File: config.mk
export PLATFORM = ihp-sg13g2
export DESIGN_NAME = lc3_ctrl_fsm
export DESIGN_NICKNAME = d
export VERILOG_FILES = /design/src/rtl/lc3_ctrl_fsm.sv
export SDC_FILE = /design/constraint.sdc
export NUM_CORES = 1
export LEC_CHECK = 0
export BUFFER_PORTS_ARGS = -buffer_cell sg13g2_buf_2
export CAP_MARGIN = 5
export CORE_AREA = 18 18 170 173
export DETAILED_ROUTE_END_ITERATION = 8
export DIE_AREA = 0 0 188 191
export GPL_TIMING_DRIVEN = 0
export HOLD_SLACK_MARGIN = 0.02
export PLACE_DENSITY = 0.78
export SLEW_MARGIN = 20
export SYNTH_ARGS = -nofsm -noshare
export SYNTH_HDL_FRONTEND = slang
export SYNTH_SLANG_ARGS = --single-unit
File: constraint.sdc
create_clock -name i_clk -period 4.25 [get_ports i_clk]
set_input_delay 0.6375 -clock i_clk [delete_from_list [all_inputs] [get_ports i_clk]]
set_output_delay 0.6375 -clock i_clk [all_outputs]
set_load 0.02 [all_outputs]
File: src/rtl/lc3_ctrl_fsm.sv
// LC-3 multi-cycle control unit: owns PC, IR and NZP, sequences fetch/decode/execute
// over a req/ack memory port and steers the register file and external ALU.
module lc3_ctrl_fsm #(
    parameter logic [15:0] RESET_PC    = 16'h3000,
    parameter int unsigned MEM_TIMEOUT = 255
) (
    input  logic        i_clk,
    input  logic        i_rst,
    input  logic        i_run,
    output logic        o_mem_req,
    output logic        o_mem_we,
    output logic [15:0] o_mem_addr,
    output logic [15:0] o_mem_wdata,
    input  logic        i_mem_ack,
    input  logic [15:0] i_mem_rdata,
    output logic [2:0]  o_rf_raddr1,
    output logic [2:0]  o_rf_raddr2,
    input  logic [15:0] i_rf_rdata1,
    output logic [1:0]  o_alu_op,
    output logic        o_alu_b_imm,
    output logic [15:0] o_imm,
    input  logic [15:0] i_alu_result,
    output logic        o_rf_we,
    output logic [2:0]  o_rf_waddr,
    output logic [15:0] o_rf_wdata,
    output logic [15:0] o_pc,
    output logic [2:0]  o_nzp,
    output logic        o_halted,
    output logic        o_fault
);

    typedef enum logic [2:0] {
        S_IDLE, S_FETCH, S_DECODE, S_EXEC, S_MEM, S_WB, S_HALTED, S_FAULT
    } state_t;

    localparam logic [3:0] OP_BR   = 4'b0000;
    localparam logic [3:0] OP_ADD  = 4'b0001;
    localparam logic [3:0] OP_LD   = 4'b0010;
    localparam logic [3:0] OP_ST   = 4'b0011;
    localparam logic [3:0] OP_AND  = 4'b0101;
    localparam logic [3:0] OP_NOT  = 4'b1001;
    localparam logic [3:0] OP_HALT = 4'b1111;

    localparam logic [15:0] TMO_LAST = (MEM_TIMEOUT == 0) ? 16'd0 : 16'(MEM_TIMEOUT - 1);

    state_t      r_state, w_next;
    logic [15:0] r_pc, w_pc_next;
    logic [15:0] r_ir, w_ir_next;
    logic [15:0] r_ld_data, w_ld_next;
    logic [15:0] r_tmo, w_tmo_next;
    logic [2:0]  r_nzp;
    logic        r_run_d;

    logic [3:0]  w_opcode;
    logic [15:0] w_off9;
    logic [15:0] w_mem_ea;
    logic        w_run_rise;
    logic        w_br_taken;
    logic        w_tmo_hit;
    logic [2:0]  w_nzp_new;

    assign w_opcode   = r_ir[15:12];
    assign w_off9     = {{7{r_ir[8]}}, r_ir[8:0]};
    assign w_mem_ea   = r_pc + w_off9;
    assign w_run_rise = i_run & ~r_run_d;
    assign w_br_taken = (r_ir[11] & r_nzp[2]) | (r_ir[10] & r_nzp[1]) | (r_ir[9] & r_nzp[0]);
    assign w_tmo_hit  = (MEM_TIMEOUT != 0) && (r_tmo == TMO_LAST);
    assign w_nzp_new  = {o_rf_wdata[15], o_rf_wdata == 16'h0000,
                         ~o_rf_wdata[15] & (o_rf_wdata != 16'h0000)};

    assign o_rf_raddr2 = r_ir[2:0];
    assign o_rf_waddr  = r_ir[11:9];
    assign o_imm       = {{11{r_ir[4]}}, r_ir[4:0]};
    assign o_pc        = r_pc;
    assign o_nzp       = r_nzp;
    assign o_halted    = (r_state == S_HALTED);
    assign o_fault     = (r_state == S_FAULT);

    always_comb begin
        w_next      = r_state;
        w_pc_next   = r_pc;
        w_ir_next   = r_ir;
        w_ld_next   = r_ld_data;
        w_tmo_next  = r_tmo;
        o_mem_req   = 1'b0;
        o_mem_we    = 1'b0;
        o_mem_addr  = 16'h0000;
        o_mem_wdata = 16'h0000;
        o_rf_raddr1 = r_ir[8:6];
        o_alu_op    = 2'b00;
        o_alu_b_imm = 1'b0;
        o_rf_we     = 1'b0;
        o_rf_wdata  = 16'h0000;

        case (r_state)
            S_IDLE, S_HALTED: begin
                if (w_run_rise) w_next = S_FETCH;
            end
            S_FETCH: begin
                o_mem_req  = 1'b1;
                o_mem_addr = r_pc;
                if (i_mem_ack) begin
                    w_ir_next = i_mem_rdata;
                    w_pc_next = r_pc + 16'd1;
                    w_next    = S_DECODE;
                end
            end
            S_DECODE: begin
                case (w_opcode)
                    OP_ADD, OP_AND, OP_NOT, OP_BR: w_next = S_EXEC;
                    OP_LD, OP_ST:                  w_next = S_MEM;
                    OP_HALT:                       w_next = S_HALTED;
                    default:                       w_next = S_FAULT;
                endcase
            end
            S_EXEC: begin
                w_next = S_FETCH;
                case (w_opcode)
                    OP_ADD, OP_AND: begin
                        o_rf_we     = 1'b1;
                        o_alu_b_imm = r_ir[5];
                        o_alu_op    = (w_opcode == OP_AND) ? 2'b01 : 2'b00;
                        o_rf_wdata  = i_alu_result;
                    end
                    OP_NOT: begin
                        o_rf_we    = 1'b1;
                        o_alu_op   = 2'b10;
                        o_rf_wdata = i_alu_result;
                    end
                    default: begin
                        if (w_br_taken) w_pc_next = w_mem_ea;
                    end
                endcase
            end
            S_MEM: begin
                o_mem_req  = 1'b1;
                o_mem_addr = w_mem_ea;
                if (w_opcode == OP_ST) begin
                    o_mem_we    = 1'b1;
                    o_rf_raddr1 = r_ir[11:9];
                    o_mem_wdata = i_rf_rdata1;
                end
                if (i_mem_ack) begin
                    if (w_opcode == OP_ST) begin
                        w_next = S_FETCH;
                    end else begin
                        w_ld_next = i_mem_rdata;
                        w_next    = S_WB;
                    end
                end
            end
            S_WB: begin
                o_rf_we    = 1'b1;
                o_rf_wdata = r_ld_data;
                w_next     = S_FETCH;
            end
            S_FAULT: w_next = S_FAULT;
            default: w_next = S_FAULT;
        endcase

        // Wait counter only advances while a request is outstanding without ack.
        if (o_mem_req) begin
            if (i_mem_ack) begin
                w_tmo_next = 16'h0000;
            end else if (w_tmo_hit) begin
                w_tmo_next = 16'h0000;
                w_next     = S_FAULT;
            end else begin
                w_tmo_next = r_tmo + 16'd1;
            end
        end
    end

    always_ff @(posedge i_clk) begin
        if (i_rst) begin
            r_state   <= S_IDLE;
            r_pc      <= RESET_PC;
            r_ir      <= 16'h0000;
            r_ld_data <= 16'h0000;
            r_tmo     <= 16'h0000;
            r_nzp     <= 3'b010;
            r_run_d   <= 1'b0;
        end else begin
            r_state   <= w_next;
            r_pc      <= w_pc_next;
            r_ir      <= w_ir_next;
            r_ld_data <= w_ld_next;
            r_tmo     <= w_tmo_next;
            r_run_d   <= i_run;
            if (o_rf_we) r_nzp <= w_nzp_new;
        end
    end

endmodule

After elaboration in Yosys (flattened, before gate mapping)
Cells that the tools add are included.
- register bits: 71
- bits of input ports: 52
- output and inout port bits: 100
- logic and storage cells: 84
- add/subtract/negate cells: 3
- equal/unequal tests: 17
- multiplexer cells: 32
- bitwise logic cells: 10
- reduce and logical (&&, ||, !) cells: 15
- operators with widths (operator ; number):
    2-to-1 mux 16 bit ; 8
    case mux 16 bit (2 select lines) ; 3
    adder 16 x 1 -> 16 bit (second input constant) ; 2
    2-to-1 mux 3 bit ; 9
    case mux 3 bit (6 select lines) ; 1
    adder 16 bit ; 1
    == test 16 x 8 -> 1 bit (second input constant) ; 1
    logical NOT 16 bit ; 1
    nonzero test 16 bit ; 1
    == test 3 bit (second input constant) ; 4
    OR reduction 2 bit ; 5
    case mux 3 bit (3 select lines) ; 1
    == test 4 x 2 -> 1 bit (second input constant) ; 2
    == test 4 bit (second input constant) ; 2
    2-to-1 mux 1 bit ; 7
    == test 3 x 2 -> 1 bit (second input constant) ; 2
    inequality test 2 bit (second input constant) ; 3
    bitwise AND 1 bit ; 5
    == test 4 x 1 -> 1 bit (second input constant) ; 1
    == test 4 x 3 -> 1 bit (second input constant) ; 1
    logical NOT 4 bit ; 1
    case mux 2 bit (2 select lines) ; 1
    AND reduction 4 bit ; 1
    OR reduction 4 bit ; 1
    10 further kinds ; 13

Logic depth before layout (Yosys ltp)
- depth after elaboration: 7
- depth in mapped cells: 10
- depth with buffers taken out: 7

Worst setup path before layout
Ideal clock, no wire load.
- kind: register to output
- from: register r_pc[0], in the netlist o_pc[0]
- to: output port o_mem_addr[15]
- data arrival time: 1498 ps
- data required time: 3612 ps
- path slack: 2115 ps
- cell stages (with the launch flop): 11
- path buffers: 3
- cells stage by stage: dfrbpq_1 buf_8 a22oi_1 o21ai_1 a221oi_1 buf_4 or4_1 buf_8 nand4_1 a21o_1 a22oi_1
- word-level cells in the longest chain between the ends: 2
- RTL lines (what ; line ; RTL):
    start: declaration ; 47 ; logic [15:0] r_pc, w_pc_next;
    start signal: assignment ; 185 ; r_pc <= w_pc_next;
    adder 16 bit ; 64 ; assign w_mem_ea = r_pc + w_off9;
    case mux 16 bit (2 select lines) ; 95 ; case (r_state)
    end: declaration ; 12 ; output logic [15:0] o_mem_addr,
Every way passes these cells.

Worst setup path after layout
- from: register r_state[0]
- to: output port o_mem_addr[0]
- word-level cells in the longest chain between the ends: 2
- elaborated cells between the ends (all ways): 3
- classes of those cells: 2 x eq/ne; 1 x mux
- RTL lines (what ; line ; RTL):
    start: declaration ; 46 ; state_t r_state, w_next;
    start signal: assignment ; 184 ; r_state <= w_next;
    == test 3 bit / == test 3 x 1 -> 1 bit (equally long branches) ; 95 ;
    case mux 16 bit (2 select lines) (*) ; 95 ;
Every way passes the cells marked *; elsewhere a longest branch is shown, timed or not.

==> results.ini <==
[outcome]
outcome=finished, violations left
violations=max-fanout violations

[route]
wl_per_cell_um=25.6
drt-total-wl_um=27300
via_per_inst=5.84
dr.pass1.iters=5
drt_iter0_drc=486
ant_nets=0
vias=6234
drc=0

[floorplanning]
dieWidth_um=188
tap_cells=0
die_y_um=191
die_area_um2=35900
rows=40
ios=152
core_area_um2=22900
start_util_pct=44.4

[setup_path]
cp.arrival_ns=2.47
critPathMaxFanout=8
cp.required_ns=3.61
criticalPathCategory=flop to output port
startpoint_type=flop
crit_path_end_kind=output port

[placement]
dpl.hpwl_um=22100
place_congestion=0.580
dp.cells=1041
preCtsSetupSlack_ns=1.50
place_area_um2=12400
port-buffer-count=150

[clock_tree]
root_buffer=buf_8
cts_inserted_buffers=17
postCtsSetupRepairBufs=0
cts_resized=0
clk_latency_ns=0.30
htreeDepth=4
ctsHoldBuffers=0
clockBufferDepth=2
path_clk_slew_ns=0.03
cts_sinks=71
tritoncts=done

[yosys]
synth-xor-area-share_pct=4.85
synth_compound_area_share_pct=15.4
synthMuxAreaShare_pct=1.78
synth_comb_area_leader=simple AND/OR/NAND/NOR gates
yosys.cell_types.count=38
synthSimpleGateAreaFrac_pct=32.0
ys_seq_elements=71
yosysWarningCount=1
ys_seq_area_share_pct=34.2
syn_area_um2=10200
synth_area_per_cell_um2=13.2
synthFlopType=dfrbpq_1
syn_inst=773

[finish]
fillers=1353
stdcell_count=1067
finish.net_count=1112
drive_gt1_share_pct=19.3
final_core_util_pct=57.6
n_antenna_cell=0
syn_to_final_growth_pct=29.6
final_cell_area_um2=13200

[hold_path]
hp-class=flop to flop

[sta]
setup_violations=0
skew_ns=0.00704
finalHoldViolations=0
fin_ws_ns=1.14
timing.final.crit_share_pct=73.2
maxSlewHeadroom_pct=79.3
drv_fanout=1
slew_viol_final=0
rsz0062_at_grt=no
tightest_slew_ns=0.520
fmax_mhz=321
fin_setup_tns_ns=0
final.min_clock_period_ns=3.11

[power]
ir_drop_v=0.00153
power_density_nw_per_um2=144
leakage_nw=674

[grt]
grtUsageTotal_pct=10.2
grt_pass1_vias=6091
grt_remaining_overflow=0
antenna_found_initial=0
grt_max_degree=17
grt_pass1_wl_um=41700

[flow_run]
max_cap_violations=0

-- power by group --
group / switching [W] / total, W / internal, W
logic: 0.0000996 / 0.000162 / 0.0000625
registers: 0.00000812 / 0.000928 / 0.000920
clock network: 0.000243 / 0.000813 / 0.000569
-- cells in the final DEF (no fill, tap or decap), drive strengths merged, types with 7 or more instances in the layout --
| cell type | count |
|---|---|
| buf | 306 |
| a21o | 11 |
| nor2b | 18 |
| a221oi | 11 |
| xnor2 | 21 |
| nand3 | 23 |
| and3 | 7 |
| nor4 | 19 |
| nand4 | 21 |
| nand2 | 95 |
| a21oi | 61 |
| nor3 | 22 |
| tiehi | 71 |
| inv | 49 |
| o21ai | 44 |
| dfrbpq | 71 |
| nand2b | 25 |
| nor2 | 82 |
| a22oi | 29 |
| and2 | 35 |
| xor2 | 13 |
| mux2 | 10 |
-- synthesized netlist by cell type, types with 4 or more instances --
library cell   n  area share (%)
dfrbpq_1      71              34
a22oi_1       29             3.1
or2_1          4            0.36
nand2_1       95             6.8
nor4_1        18             1.9
or4_1          4            0.57
mux2_1        10             1.8
buf_4          7             1.0
a21oi_1       61             5.4
xor2_1        13             1.9
buf_8         11             2.5
nor2_1        79             5.6
nand2b_1      25             2.2
nand3b_1       6            0.75
nor3_1        20             1.8
nor2b_1       18             1.6
and2_1        35             3.1
o21ai_1       44             3.9
buf_1         64             4.6
a221oi_1      11             1.6
inv_1         38             2.0
nand3_1       23             2.0
and3_1         7            0.87
xnor2_1       21             3.0
a21o_1        11             1.4
nand4_1       21             2.2
buf_2          7            0.62
-- layout make-up --
class / count / area (um^2) / share of cell area (%)
multi-input cells: 570 / 5500 / 41.7
flip-flops and latches: 71 / 3480 / 26.3
repair buffers: 198 / 1710 / 12.9
plain buffers: 91 / 980 / 7.42
clock buffers: 17 / 749 / 5.68
tie cells: 71 / 515 / 3.90
inverters: 40 / 221 / 1.68
clock inverters: 9 / 49.0 / 0.371
-- flip-flops by register name (all words and copies together), names as in the netlist --
signal and cells:
r_run_d 1, r_tmo 16, r_state 3, r_ld_data 16, o_pc 16, o_nzp 3, r_ir 16
-- through the flow --
step           hold slack [ns]  total power [W]
2_1_floorplan            0.294          0.00103
3_3_place_gp             0.303          0.00108
3_5_place_dp             0.311          0.00110
4_1_cts                  0.322          0.00191
5_1_grt                  0.341          0.00196
6_report                 0.322          0.00190
-- worst max-delay path, cell delays in order, from the launching register on --
cell and delay (ns):
dfrbpq_1 0.19, buf_4 0.09, buf_1 0.15, nor2_1 0.11, nor2b_1 0.11, buf_1 0.15
buf_1 0.24, buf_1 0.17, buf_1 0.21, buf_4 0.16, buf_1 0.21, nand2_1 0.10
o21ai_1 0.15, buf_2 0.14
-- routing by layer --
metal   vias up  GRT usage (%)  wire length, um
Metal4        9          0.566             1350
Metal3      227           14.8            11100
Metal2     2833           26.8            14800
Metal1     3165              -                -
Metal5        -              0               74
-- worst paths after layout --
kind              endpoint  cells after the start  slack [ns]  startpoint
max reg2reg       o_pc[12]                     10        2.15  r_state[2]
max          o_mem_addr[0]                     13        1.14  r_state[0]
min              r_tmo[15]                      2        0.32   r_tmo[15]
min reg2reg      r_tmo[15]                      2        0.32   r_tmo[15]
-- cell families (layout without fill, tap and decap cells) --
| group | Yosys count | count (layout) |
|---|---|---|
| and+or+nand+nor | 370 | 370 |
| AOI/OAI and AO/OA | 156 | 156 |
| buffers and inverters | 131 | 355 |
| DFF | 71 | 71 |
| xor gates and xnor gates | 34 | 34 |
| muxes | 10 | 10 |
| other | 1 | 71 |
(Power assumes the default switching activity.)
